## config.mk

```make
export PLATFORM = ihp-sg13g2
export DESIGN_NAME = wr_burst_arbiter_flat
export DESIGN_NICKNAME = d
export VERILOG_FILES = /design/src/rtl/wr_burst_arbiter_if.sv /design/src/rtl/wr_burst_arbiter.sv /design/src/flat_wrapper.sv
export SDC_FILE = /design/constraint.sdc
export NUM_CORES = 1
export LEC_CHECK = 0
export ABC_AREA = 1
export BUFFER_PORTS_ARGS = -buffer_cell sg13g2_buf_4
export CORE_MARGIN = 20
export CORE_UTILIZATION = 55
export CTS_BUF_LIST = sg13g2_buf_4 sg13g2_buf_8
export CTS_CLUSTER_DIAMETER = 60
export CTS_CLUSTER_SIZE = 8
export DETAILED_ROUTE_END_ITERATION = 6
export PLACE_DENSITY = 0.93
export SKIP_CTS_REPAIR_TIMING = 1
export SLEW_MARGIN = 40
export SYNTH_ARGS = -nofsm -noshare
export SYNTH_HDL_FRONTEND = slang
export SYNTH_SLANG_ARGS = --single-unit
```

## constraint.sdc

```tcl
create_clock -name clock -period 2.8 [get_ports clock]
set_input_delay 0.14 -clock clock [delete_from_list [all_inputs] [get_ports clock]]
set_output_delay 0.14 -clock clock [all_outputs]
set_load 0.01 [all_outputs]
```

## src/rtl/wr_burst_arbiter_if.sv

```systemverilog
// wr_burst_arbiter_if
//   Bundles the requester side (per-channel burst/tail requests with lengths,
//   grant and completion pulses) and the downstream command side (command
//   handshake, completion, busy) of the write-burst arbiter.
//
//   Parameters: NUM   number of requesting channels
//               LSIZE width of one burst length field
//               IDW   width of the channel id
//
//   Modports:   slave  - the arbiter itself
//               master - the environment (FSC channels + AXI write master)
interface wr_burst_arbiter_if #(
  parameter int NUM   = 4,
  parameter int LSIZE = 9,
  parameter int IDW   = 2
);

  // Requester side
  logic [NUM-1:0]       burst_req;
  logic [NUM-1:0]       tail_req;
  logic [NUM*LSIZE-1:0] req_len;
  logic [NUM-1:0]       resp;
  logic [NUM-1:0]       done;

  // Downstream command side
  logic                 cmd_valid;
  logic                 cmd_ready;
  logic [LSIZE-1:0]     cmd_len;
  logic [IDW-1:0]       cmd_id;
  logic                 cmd_tail;
  logic                 cmd_done;

  // Status
  logic                 busy;

  modport slave (
    input  burst_req, tail_req, req_len, cmd_ready, cmd_done,
    output resp, done, cmd_valid, cmd_len, cmd_id, cmd_tail, busy
  );

  modport master (
    output burst_req, tail_req, req_len, cmd_ready, cmd_done,
    input  resp, done, cmd_valid, cmd_len, cmd_id, cmd_tail, busy
  );

endinterface

```

## src/rtl/wr_burst_arbiter.sv

```systemverilog
// wr_burst_arbiter
//   Shares one AXI write-burst command port among NUM write-side FIFO status
//   controllers. Requests are arbitrated round-robin; the winner receives a
//   one-cycle resp pulse, a command is issued downstream, and a one-cycle
//   done pulse is returned to the winner once the write master reports the
//   burst complete.
//
//   Ports:
//     clock  system clock
//     rst    asynchronous, active-high reset
//     bus    wr_burst_arbiter_if.slave
//              burst_req/tail_req  per-channel level requests, held until resp
//              req_len             per-channel length, channel i at [i*LSIZE +: LSIZE]
//              resp/done           one-hot single-cycle grant / completion pulses
//              cmd_valid/ready     downstream command handshake
//              cmd_len/id/tail     granted command, stable while outstanding
//              cmd_done            single-cycle completion from the write master
//              busy                high whenever the FSM is not idle
//
//   Build option:
//     TAIL_PRIORITY_EN  when defined, tail requests win over burst requests
//                       (round-robin over tail_req only while any tail is
//                       pending, sharing one pointer). When undefined, burst
//                       and tail requests are equal priority.
module wr_burst_arbiter #(
  parameter int NUM   = 4,
  parameter int LSIZE = 9,
  parameter int IDW   = 2
) (
  input logic               clock,
  input logic               rst,
  wr_burst_arbiter_if.slave bus
);

  typedef enum logic [1:0] {
    IDLE  = 2'd0,
    ISSUE = 2'd1,
    WAIT  = 2'd2,
    DONE  = 2'd3
  } state_t;

  state_t           state;
  logic [IDW-1:0]   ptr;

  logic [NUM-1:0]   arb_req;
  logic             found;
  logic [IDW-1:0]   win;
  logic [NUM-1:0]   win_oh;
  logic [LSIZE-1:0] win_len;
  logic             win_tail;
  logic [NUM-1:0]   id_oh;
  logic [IDW-1:0]   next_ptr;

  // Request vector seen by the round-robin search.
`ifdef TAIL_PRIORITY_EN
  always_comb begin
    arb_req = bus.burst_req | bus.tail_req;
    if (|bus.tail_req) begin
      arb_req = bus.tail_req;
    end
  end
`else
  always_comb begin
    arb_req = bus.burst_req | bus.tail_req;
  end
`endif

  // Round-robin search: first pass covers [ptr, NUM-1], second pass wraps to
  // [0, ptr-1]. Using two constant-index passes avoids a variable modulo index.
  always_comb begin
    found    = 1'b0;
    win      = '0;
    win_oh   = '0;
    win_len  = '0;
    win_tail = 1'b0;
    for (int unsigned j = 0; j < NUM; j++) begin
      if (!found && (j >= 32'(ptr)) && arb_req[j]) begin
        found     = 1'b1;
        win       = IDW'(j);
        win_oh    = '0;
        win_oh[j] = 1'b1;
        win_len   = bus.req_len[j*LSIZE +: LSIZE];
        win_tail  = bus.tail_req[j];
      end
    end
    for (int unsigned j = 0; j < NUM; j++) begin
      if (!found && (j < 32'(ptr)) && arb_req[j]) begin
        found     = 1'b1;
        win       = IDW'(j);
        win_oh    = '0;
        win_oh[j] = 1'b1;
        win_len   = bus.req_len[j*LSIZE +: LSIZE];
        win_tail  = bus.tail_req[j];
      end
    end
  end

  // One-hot of the granted channel, used for the done pulse.
  always_comb begin
    id_oh = '0;
    for (int unsigned j = 0; j < NUM; j++) begin
      if (bus.cmd_id == IDW'(j)) begin
        id_oh[j] = 1'b1;
      end
    end
  end

  assign next_ptr = (bus.cmd_id == IDW'(NUM - 1)) ? '0 : bus.cmd_id + 1'b1;

  // Single FSM; every output is a register. resp/done default low each cycle
  // so they can only ever be single-cycle pulses, and they are set from
  // different states so they are never high together.
  always_ff @(posedge clock or posedge rst) begin
    if (rst) begin
      state         <= IDLE;
      ptr           <= '0;
      bus.resp      <= '0;
      bus.done      <= '0;
      bus.cmd_valid <= 1'b0;
      bus.cmd_len   <= '0;
      bus.cmd_id    <= '0;
      bus.cmd_tail  <= 1'b0;
      bus.busy      <= 1'b0;
    end else begin
      bus.resp <= '0;
      bus.done <= '0;
      unique case (state)
        IDLE: begin
          if (found) begin
            state         <= ISSUE;
            bus.resp      <= win_oh;
            bus.cmd_id    <= win;
            bus.cmd_len   <= win_len;
            bus.cmd_tail  <= win_tail;
            bus.cmd_valid <= (win_len != '0);
            bus.busy      <= 1'b1;
          end
        end

        ISSUE: begin
          if (bus.cmd_len == '0) begin
            // Zero-length grant: acknowledge only, no downstream command.
            state    <= DONE;
            bus.done <= id_oh;
            ptr      <= next_ptr;
          end else if (bus.cmd_ready) begin
            bus.cmd_valid <= 1'b0;
            if (bus.cmd_done) begin
              state    <= DONE;
              bus.done <= id_oh;
              ptr      <= next_ptr;
            end else begin
              state <= WAIT;
            end
          end
        end

        WAIT: begin
          if (bus.cmd_done) begin
            state    <= DONE;
            bus.done <= id_oh;
            ptr      <= next_ptr;
          end
        end

        DONE: begin
          state    <= IDLE;
          bus.busy <= 1'b0;
        end

        default: begin
          state    <= IDLE;
          bus.busy <= 1'b0;
        end
      endcase
    end
  end

endmodule

```

## src/flat_wrapper.sv

```systemverilog
// flat-port wrapper written by rule: the top's interface ports become plain ports
module wr_burst_arbiter_flat 
#(
  parameter int NUM   = 4,
  parameter int LSIZE = 9,
  parameter int IDW   = 2
)
  (clock, rst, bus_burst_req, bus_tail_req, bus_req_len, bus_cmd_ready, bus_cmd_done, bus_resp, bus_done, bus_cmd_valid, bus_cmd_len, bus_cmd_id, bus_cmd_tail, bus_busy);
  wr_burst_arbiter_if #(.NUM(NUM), .LSIZE(LSIZE), .IDW(IDW)) bus_i ();
  input logic clock;
  input logic rst;
  input wire logic [$bits(bus_i.burst_req)-1:0] bus_burst_req;
  input wire logic [$bits(bus_i.tail_req)-1:0] bus_tail_req;
  input wire logic [$bits(bus_i.req_len)-1:0] bus_req_len;
  input wire logic [$bits(bus_i.cmd_ready)-1:0] bus_cmd_ready;
  input wire logic [$bits(bus_i.cmd_done)-1:0] bus_cmd_done;
  output wire logic [$bits(bus_i.resp)-1:0] bus_resp;
  output wire logic [$bits(bus_i.done)-1:0] bus_done;
  output wire logic [$bits(bus_i.cmd_valid)-1:0] bus_cmd_valid;
  output wire logic [$bits(bus_i.cmd_len)-1:0] bus_cmd_len;
  output wire logic [$bits(bus_i.cmd_id)-1:0] bus_cmd_id;
  output wire logic [$bits(bus_i.cmd_tail)-1:0] bus_cmd_tail;
  output wire logic [$bits(bus_i.busy)-1:0] bus_busy;
  assign bus_i.burst_req = bus_burst_req;
  assign bus_i.tail_req = bus_tail_req;
  assign bus_i.req_len = bus_req_len;
  assign bus_i.cmd_ready = bus_cmd_ready;
  assign bus_i.cmd_done = bus_cmd_done;
  assign bus_resp = bus_i.resp;
  assign bus_done = bus_i.done;
  assign bus_cmd_valid = bus_i.cmd_valid;
  assign bus_cmd_len = bus_i.cmd_len;
  assign bus_cmd_id = bus_i.cmd_id;
  assign bus_cmd_tail = bus_i.cmd_tail;
  assign bus_busy = bus_i.busy;
  wr_burst_arbiter #(.NUM(NUM), .LSIZE(LSIZE), .IDW(IDW)) u_core (.clock(clock), .rst(rst), .bus(bus_i));
endmodule
```

==> flow_summary.json, run 1 <==
{
  "status": "completed",
  "drc": 0,
  "setup.worst_path.end_class": "flop",
  "worstMarginPinSlew_ns": 0.267,
  "antennaDiodeCount": 0,
  "hpwl_microns": 5890,
  "tns_ns": 0,
  "max_slew_margin_pct": 89.3,
  "place_congestion": 0.574,
  "numCtsBuffers": 5,
  "wl_per_cell_microns": 23.4,
  "hold_viol_final": 0,
  "postPlaceCellArea_sq_um": 3830,
  "viasPerCell": 5.49,
  "fin_area_sq_um": 3910,
  "antenna_found_initial": 0,
  "start_util_pct": 58.5,
  "hold_depth": 3,
  "cp.arrival_ns": 1.97,
  "hold_ws_ns": 0.189,
  "ff2ff_path_depth": 8,
  "grt_max_degree": 9,
  "fin_cells": 286,
  "worstSetupStartpointType": "flop",
  "die_w_microns": 112,
  "gr-usage-metal3_pct": 12.3,
  "ir_drop_uv": 3530,
  "drt-total-wl_microns": 6680,
  "drt_first_pass_iters": 4,
  "min_path_type": "in2reg",
  "num_tap_cells": 0,
  "clock-sinks": 26,
  "syn_inst": 208,
  "dpl_worst_slack_ns": 0.956,
  "syn_avg_cell_area_sq_um": 13.7,
  "synth-seq-cells": 26,
  "drive_gt1_share_pct": 29.4,
  "use_metal2_pct": 19.4,
  "wl_metal3_microns": 3190,
  "rows": 18,
  "grt_util_metal4_pct": 0,
  "root_buffer": "buf_4",
  "clockBufferDepth": 2,
  "required_ns": 2.88,
  "drv_fanout": 0,
  "powerDensity_nw_per_um2": 405,
  "wl_metal2_microns": 3430,
  "coreArea_sq_um": 4870,
  "grt_pass1_wl_microns": 10600,
  "grt_use_total_pct": 7.69,
  "finalClockSkew_ns": 0.00603,
  "io_pins": 70,
  "dp_cells": 279,
  "ys_seq_area_share_pct": 44.7,
  "drtIter0Drc": 63,
  "min_period_ns": 1.89,
  "port_buffers": 69,
  "power_leakage_nw": 84.1,
  "dieArea_sq_um": 12500,
  "via_count": 1569,
  "insertion_delay_ns": 0.19,
  "htreeDepth": 2,
  "ant_nets": 0,
  "setup_ws_ns": 0.910,
  "cts.clk_slew.worst_paths_ns": 0.05,
  "slew_viol_final": 0,
  "worstPathMaxFanout": 8,
  "syn_to_final_growth_pct": 37.4,
  "ys_types": 25,
  "cts_tree": "built",
  "setup_viol": 0,
  "grt_overflow": 0,
  "final_common_cell": "buf_4",
  "ys_warn_count": 1,
  "period_share_pct": 67.5,
  "maxCapViolCount": 0,
  "worstSetupPathType": "reg2reg",
  "rsz0062_at_grt": "false",
  "nNetsFinal": 334,
  "mostFrequentLayoutCells": "74 x buf_4, 46 x nand2_1, 26 x nor2_1, 26 x dfrbpq_1, 21 x inv_1",
  "grt_pass1_vias": 1671,
  "die-height_microns": 112,
  "top_usage_layer": "Metal2",
  "fmax_mhz": 529,
  "wl_metal4_microns": 61,
  "syn-cell-area_sq_um": 2850,
  "synth_fp_nets": 256
}
routing by layer:
metal,up-vias,part of all wire (%)
Metal2,694,51
Metal4,0,0.91
Metal1,857,-
Metal3,18,48
Metal5,-,0
metrics by stage:
| step | util [%] | power [mW] |
|---|---|---|
| 2_1_floorplan | - | 1.18 |
| 3_3_place_gp | 78.7 | 1.42 |
| 3_5_place_dp | 78.7 | 1.45 |
| 4_1_cts | 80.4 | 1.59 |
| 5_1_grt | 80.4 | 1.69 |
| 6_report | 80.4 | 1.58 |
area by class of cell:
cell class	instances	area, sq um
Clock buffer	5	72.6
Timing Repair Buffer	75	1050
Multi-Input combinational cell	158	1400
Fill cell	246	954
Clock inverter	2	10.9
Sequential cell	26	1270
Inverter	20	114
power breakdown:
group / switching [mW] / internal, mW / total, mW
Clock: 0.0735 / 0.0681 / 0.142
Sequential: 0.0809 / 0.714 / 0.795
Combinational: 0.339 / 0.308 / 0.646
cells in the mapped netlist:
library cell   n  area [sq um]
a21o_1         1          12.7
a21oi_1       18           163
a21oi_2        1          14.5
a221oi_1       1          14.5
and2_1         1          9.07
buf_1          1          7.26
buf_2          1          9.07
buf_8          2          47.2
dfrbpq_1      26          1270
inv_1         19           103
inv_4          1          10.9
mux2_1         4          72.6
nand2_1       46           334
nand2_2        2          21.8
nand2b_1       1          9.07
nand3_1       13           118
nand4_1        8          87.1
nor2_1        26           189
nor2_2         6          65.3
nor2b_1       13           118
nor3_1         6          54.4
nor4_1         1          10.9
o21ai_1        7          63.5
or2_1          1          9.07
xor2_1         2          29.0
registers in the layout, summed over array words and instances (netlist names):
| register | count |
|---|---|
| u_core.bus.cmd_valid | 1 |
| u_core.state | 2 |
| u_core.bus.done | 4 |
| u_core.bus.resp | 4 |
| u_core.bus.cmd_tail | 1 |
| u_core.bus.busy | 1 |
| u_core.bus.cmd_len | 9 |
| u_core.bus.cmd_id | 2 |
| u_core.ptr | 2 |
kinds of logic after synthesis:
group / count (synthesis) / share of synthesized area, %
AO/OA/AOI/OAI: 28 / 9.43
XOR/XNOR: 2 / 1.02
buffers and inverters: 24 / 6.25
flip-flops: 26 / 44.7
multiplexers: 4 / 2.55
AND/OR/NAND/NOR: 124 / 36.0
worst max-delay path: stages, from the launching register on:
cell      delay (ns)
dfrbpq_1        0.24
nand2_1         0.17
nand2_2         0.12
nand4_1         0.22
nor2_2          0.18
nand3_1         0.28
a21oi_2         0.18
buf_1           0.19
mux2_1          0.19
worst paths after layout:
| check | slack [ns] | to | from |
|---|---|---|---|
| min in group asynchronous | 0.26 | u_core.bus.done[3]$_DFF_PP0_ | rst |
| min reg2reg | 0.31 | u_core.bus.cmd_valid$_DFFE_PP0P_ | u_core.bus.cmd_valid$_DFFE_PP0P_ |
| max reg2reg | 0.91 | u_core.bus.cmd_len[6]$_DFFE_PP0P_ | u_core.ptr[1]$_DFFE_PP0P_ |
| max | 0.91 | u_core.bus.cmd_len[6]$_DFFE_PP0P_ | u_core.ptr[1]$_DFFE_PP0P_ |
| max in group asynchronous | 2.00 | u_core.bus.cmd_valid$_DFFE_PP0P_ | rst |
| min | 0.19 | u_core.bus.cmd_len[3]$_DFFE_PP0P_ | bus_req_len[21] |
Note: power is estimated with default switching activity, not from simulation.
==> run 2, diff against run 1 <==
--- a/config.mk
+++ b/config.mk
@@ -8,12 +8,12 @@
 export ABC_AREA = 1
 export BUFFER_PORTS_ARGS = -buffer_cell sg13g2_buf_4
 export CORE_MARGIN = 20
-export CORE_UTILIZATION = 55
+export CORE_UTILIZATION = 51
 export CTS_BUF_LIST = sg13g2_buf_4 sg13g2_buf_8
 export CTS_CLUSTER_DIAMETER = 60
 export CTS_CLUSTER_SIZE = 8
 export DETAILED_ROUTE_END_ITERATION = 6
-export PLACE_DENSITY = 0.93
+export PLACE_DENSITY = 0.87
 export SKIP_CTS_REPAIR_TIMING = 1
 export SLEW_MARGIN = 40
 export SYNTH_ARGS = -nofsm -noshare
==> constraint.sdc (replaced) <==
create_clock -name clock -period 1.8 [get_ports clock]
set_input_delay 0.09 -clock clock [delete_from_list [all_inputs] [get_ports clock]]
set_output_delay 0.09 -clock clock [all_outputs]
set_load 0.01 [all_outputs]
==> flow_summary.json, run 2 (synthesis gave the netlist of run 1 again) <==
{
  "hold_viol_final": 0,
  "coreArea_sq_um": 5340,
  "die_w_microns": 115,
  "status": "completed",
  "drtIter0Drc": 84,
  "dp_cells": 281,
  "clockBufferDepth": 2,
  "powerDensity_nw_per_um2": 623,
  "finalClockSkew_ns": 0.00465,
  "grt_pass1_vias": 1649,
  "grt_use_total_pct": 7.45,
  "worstPathMaxFanout": 8,
  "antenna_found_initial": 0,
  "nNetsFinal": 340,
  "fmax_mhz": 602,
  "start_util_pct": 53.3,
  "power_leakage_nw": 118,
  "hpwl_microns": 5860,
  "port_buffers": 69,
  "largest_reg_flops": 9,
  "min_path_type": "in2reg",
  "setup.worst_path.end_class": "flop",
  "cts_tree": "built",
  "cts.clk_slew.worst_paths_ns": 0.05,
  "syn_to_final_growth_pct": 39.5,
  "io_pins": 70,
  "grt_pass1_wl_microns": 10500,
  "root_buffer": "buf_4",
  "period_share_pct": 92.3,
  "crit_top_cell": "buf_1",
  "cpPeakStageDelay_ns": 0.23,
  "crit_buf_inv": 3,
  "drt_first_pass_iters": 4,
  "min_period_ns": 1.66,
  "fin_cells": 292,
  "grt_max_degree": 9,
  "worstSetupStartpointType": "flop",
  "ir_drop_uv": 2320,
  "num_tap_cells": 0,
  "setup_viol": 0,
  "final_common_cell": "buf_4",
  "grt_overflow": 0,
  "drt-total-wl_microns": 6830,
  "die-height_microns": 115,
  "required_ns": 1.87,
  "critical-path-top-delay-family": "simple AND/OR/NAND/NOR gates",
  "drv_fanout": 0,
  "place_congestion": 0.579,
  "dieArea_sq_um": 13200,
  "top_register": "u_core.bus.cmd_len",
  "ant_nets": 0,
  "drive_gt1_share_pct": 29.5,
  "maxCapViolCount": 0,
  "tns_ns": 0,
  "mostFrequentLayoutCells": "76 x buf_4, 46 x nand2_1, 26 x nor2_1, 26 x dfrbpq_1, 21 x inv_1",
  "hold_ws_ns": 0.144,
  "slew_viol_final": 0,
  "crit_chain": "nand2_1 -> nand2_2 -> nand4_1 -> buf_1 -> nor2_2 -> nand3_1 -> buf_4 -> a21oi_2 -> buf_1 -> nor2_1 -> a21oi_1",
  "numCtsBuffers": 5,
  "rows": 19,
  "worstSetupPathType": "reg2reg",
  "clock-sinks": 26,
  "cp.arrival_ns": 1.73,
  "viasPerCell": 5.48,
  "worstMarginPinSlew_ns": 0.315,
  "wl_per_cell_microns": 23.4,
  "slowest_stage": "dfrbpq_1",
  "via_count": 1599,
  "insertion_delay_ns": 0.19,
  "antennaDiodeCount": 0,
  "reg_top3": "u_core.bus.cmd_len x9, u_core.bus.done x4, u_core.bus.resp x4",
  "total_power_mw": 2.47,
  "max_slew_margin_pct": 87.4,
  "htreeDepth": 2,
  "drc": 0
}
run 2: layout make-up:
cell class	count	area (sq um)
Inverter	20	114
Clock buffer	5	72.6
Clock inverter	2	10.9
Fill cell	247	1370
Sequential cell	26	1270
Multi-Input combinational cell	158	1400
Timing Repair Buffer	81	1100
run 2: metal layers:
| layer | vias to the layer above | GRT usage (%) | wire (microns) |
|---|---|---|---|
| Metal1 | 871 | - | - |
| Metal2 | 692 | 17.8 | 3450 |
| Metal3 | 36 | 12.6 | 3240 |
| Metal4 | 0 | 0 | 134 |
| Metal5 | - | 0 | 0 |
run 2: path summary, 6_finish.rpt:
check | from | endpoint | slack [ns] | depth (start not counted)
worst min-delay path | bus_req_len[23] | u_core.bus.cmd_len[5]$_DFFE_PP0P_ | 0.14 | 3
worst min register to register | u_core.bus.cmd_valid$_DFFE_PP0P_ | u_core.bus.cmd_valid$_DFFE_PP0P_ | 0.31 | 2
min in group asynchronous | rst | u_core.bus.busy$_DFFE_PP0P_ | 0.24 | 2
worst max-delay path | u_core.ptr[1]$_DFFE_PP0P_ | u_core.bus.cmd_len[2]$_DFFE_PP0P_ | 0.14 | 11
worst max register to register | u_core.ptr[1]$_DFFE_PP0P_ | u_core.bus.cmd_len[2]$_DFFE_PP0P_ | 0.14 | 11
max in group asynchronous | rst | u_core.bus.cmd_len[4]$_DFFE_PP0P_ | 1.08 | 4
run 2: stage by stage:
stage          cell area (sq um)  util, %  worst slack [ns]
3_3_place_gp                3840     71.9             0.239
5_1_grt                     3970     74.3         -0.000295
3_5_place_dp                3840     71.9            0.0703
2_1_floorplan               2850        -             0.259
6_report                    3970     74.3             0.138
4_1_cts                     3930     73.5            0.0619
run 2: power by group:
group / internal, mW / switching (mW)
clock: 0.106 / 0.118
sequential: 1.11 / 0.122
combinational: 0.483 / 0.531
total: 1.70 / 0.772
run 2: worst register-to-register path, stage by stage, from the launching register on:
cell      delay [ns]
dfrbpq_1        0.23
nand2_1         0.17
nand2_2         0.13
nand4_1         0.17
buf_1           0.12
nor2_2          0.06
nand3_1         0.08
buf_4           0.11
a21oi_2         0.16
buf_1           0.17
nor2_1          0.06
a21oi_1         0.06
==> run 3, diff against run 2 <==
--- a/config.mk
+++ b/config.mk
@@ -6,7 +6,7 @@
 export NUM_CORES = 1
 export LEC_CHECK = 0
 export ABC_AREA = 1
-export BUFFER_PORTS_ARGS = -buffer_cell sg13g2_buf_4
+export BUFFER_PORTS_ARGS = -buffer_cell sg13g2_buf_2
 export CORE_MARGIN = 20
 export CORE_UTILIZATION = 51
 export CTS_BUF_LIST = sg13g2_buf_4 sg13g2_buf_8
==> flow_summary.json, run 3 (synthesis gave the netlist of run 1 again) <==
{
  "required_ns": 1.88,
  "mostFrequentLayoutCells": "70 x buf_2, 46 x nand2_1, 26 x nor2_1, 26 x dfrbpq_1, 21 x inv_1",
  "crit_buf_inv": 1,
  "hold_ws_ns": 0.141,
  "worstSetupPathType": "reg2reg",
  "wl_per_cell_microns": 22.5,
  "nNetsFinal": 337,
  "largest_reg_flops": 9,
  "clockBufferDepth": 2,
  "reg_top3": "u_core.bus.cmd_len x9, u_core.bus.done x4, u_core.bus.resp x4",
  "io_pins": 70,
  "drt-total-wl_microns": 6510,
  "fin_cells": 289,
  "pwr-share-clk_pct": 9.3,
  "crit_chain": "nand2_1 -> nand2_2 -> nand4_1 -> nor2_2 -> nand3_1 -> buf_1 -> nand2_2 -> a21oi_1 -> nand2_1 -> nor2_1 -> nand2_1 -> nand2_1 -> nand2_1",
  "dp_cells": 282,
  "final_util_pct": 66.6,
  "setup_ws_ns": 0.220,
  "pwr-share-seq_pct": 52.2,
  "syn_to_final_growth_pct": 25.0,
  "postPlaceCellArea_sq_um": 3480,
  "coreArea_sq_um": 5340,
  "drtIter0Drc": 59,
  "drive_gt1_share_pct": 29.4,
  "via_count": 1569,
  "fmax_mhz": 633,
  "insertion_delay_ns": 0.19,
  "maxCapViolCount": 0,
  "total_power_mw": 2.35,
  "viasPerCell": 5.43,
  "slowest_stage": "dfrbpq_1",
  "num_tap_cells": 0,
  "cts_tree": "built",
  "drt_first_pass_iters": 4,
  "power.share.switching_pct": 31.9,
  "cp.arrival_ns": 1.66,
  "root_buffer": "buf_4",
  "status": "completed",
  "fillers": 304,
  "dieArea_sq_um": 13200,
  "finalClockSkew_ns": 0.00456,
  "worstSetupStartpointType": "flop",
  "die-height_microns": 115,
  "combPwrFrac_pct": 38.5,
  "start_util_pct": 53.3,
  "rsz0062_at_grt": "false",
  "period_share_pct": 87.8,
  "hpwl_microns": 5620,
  "cpPeakStageDelay_ns": 0.24,
  "tns_ns": 0,
  "max_slew_margin_pct": 88.9,
  "numCtsBuffers": 5,
  "powerDensity_nw_per_um2": 661,
  "clock-sinks": 26,
  "grt_overflow": 0,
  "power_leakage_nw": 127,
  "fin_area_sq_um": 3560,
  "cts.clk_slew.worst_paths_ns": 0.05,
  "grt_pass1_wl_microns": 10200,
  "ir_drop_uv": 4620,
  "grt_use_total_pct": 7.01,
  "slew_viol_final": 0,
  "switchingPower_mw": 0.751,
  "rows": 19,
  "grt_pass1_vias": 1688,
  "port_buffers": 69,
  "crit_top_cell": "nand2_1",
  "min_period_ns": 1.58,
  "hold_viol_final": 0,
  "setup.worst_path.end_class": "flop",
  "drc": 0,
  "die_w_microns": 115,
  "antenna_found_initial": 0,
  "ant_nets": 0,
  "critical-path-top-delay-family": "simple AND/OR/NAND/NOR gates",
  "top_register": "u_core.bus.cmd_len",
  "worstMarginPinSlew_ns": 0.279,
  "htreeDepth": 2,
  "antennaDiodeCount": 0,
  "drv_fanout": 0,
  "power.internal_mw": 1.60,
  "min_path_type": "in2reg",
  "worstPathMaxFanout": 7,
  "multi_input_area_sq_um": 1400,
  "setup_viol": 0,
  "register_area_sq_um": 1270,
  "place_congestion": 0.595,
  "dpl_worst_slack_ns": 0.273,
  "final_common_cell": "buf_2",
  "grt_max_degree": 9
}
==> run 3: worst register-to-register path: stages, from the launching register on <==
cell and delay (ns):
dfrbpq_1 0.24, nand2_1 0.16, nand2_2 0.12, nand4_1 0.21, nor2_2 0.09, nand3_1 0.11
buf_1 0.15, nand2_2 0.07, a21oi_1 0.10, nand2_1 0.06, nor2_1 0.04, nand2_1 0.04
nand2_1 0.05, nand2_1 0.03
==> run 3: worst paths after layout <==
path	from	to	slack [ns]	cells after the start
max in group asynchronous	rst	u_core.bus.cmd_len[3]$_DFFE_PP0P_	1.25	3
min in group asynchronous	rst	u_core.bus.cmd_len[7]$_DFFE_PP0P_	0.26	2
hold reg to reg	u_core.bus.cmd_valid$_DFFE_PP0P_	u_core.bus.cmd_valid$_DFFE_PP0P_	0.31	2
hold / removal	bus_cmd_ready	u_core.state[0]$_DFFE_PP0P_	0.14	4
setup / recovery	u_core.ptr[1]$_DFFE_PP0P_	u_core.bus.cmd_valid$_DFFE_PP0P_	0.22	13
setup reg to reg	u_core.ptr[1]$_DFFE_PP0P_	u_core.bus.cmd_valid$_DFFE_PP0P_	0.22	13
==> run 3: power by group through the flow <==
stage | Clock (mW) | Combinational, mW | Sequential (mW)
2_1_floorplan | 0 | 0.590 | 1.25
3_3_place_gp | 0 | 0.893 | 1.23
3_5_place_dp | 0 | 0.907 | 1.24
4_1_cts | 0.221 | 0.911 | 1.23
5_1_grt | 0.240 | 1.01 | 1.25
6_report | 0.219 | 0.906 | 1.23
==> run 3: area by class of cell <==
cell class	count	share of cell area [%]
Timing Repair Buffer	78	19.5
Inverter	20	3.21
Multi-Input combinational cell	158	39.2
Clock inverter	2	0.306
Clock buffer	5	2.04
Sequential cell	26	35.8
==> run 3: layer usage <==
layer / routed length [microns] / part of all wire [%] / track usage, %
Metal2: 3340 / 51 / 16.6
Metal3: 3070 / 47 / 12.0
Metal4: 99 / 1.5 / 0
Metal5: 0 / 0 / 0
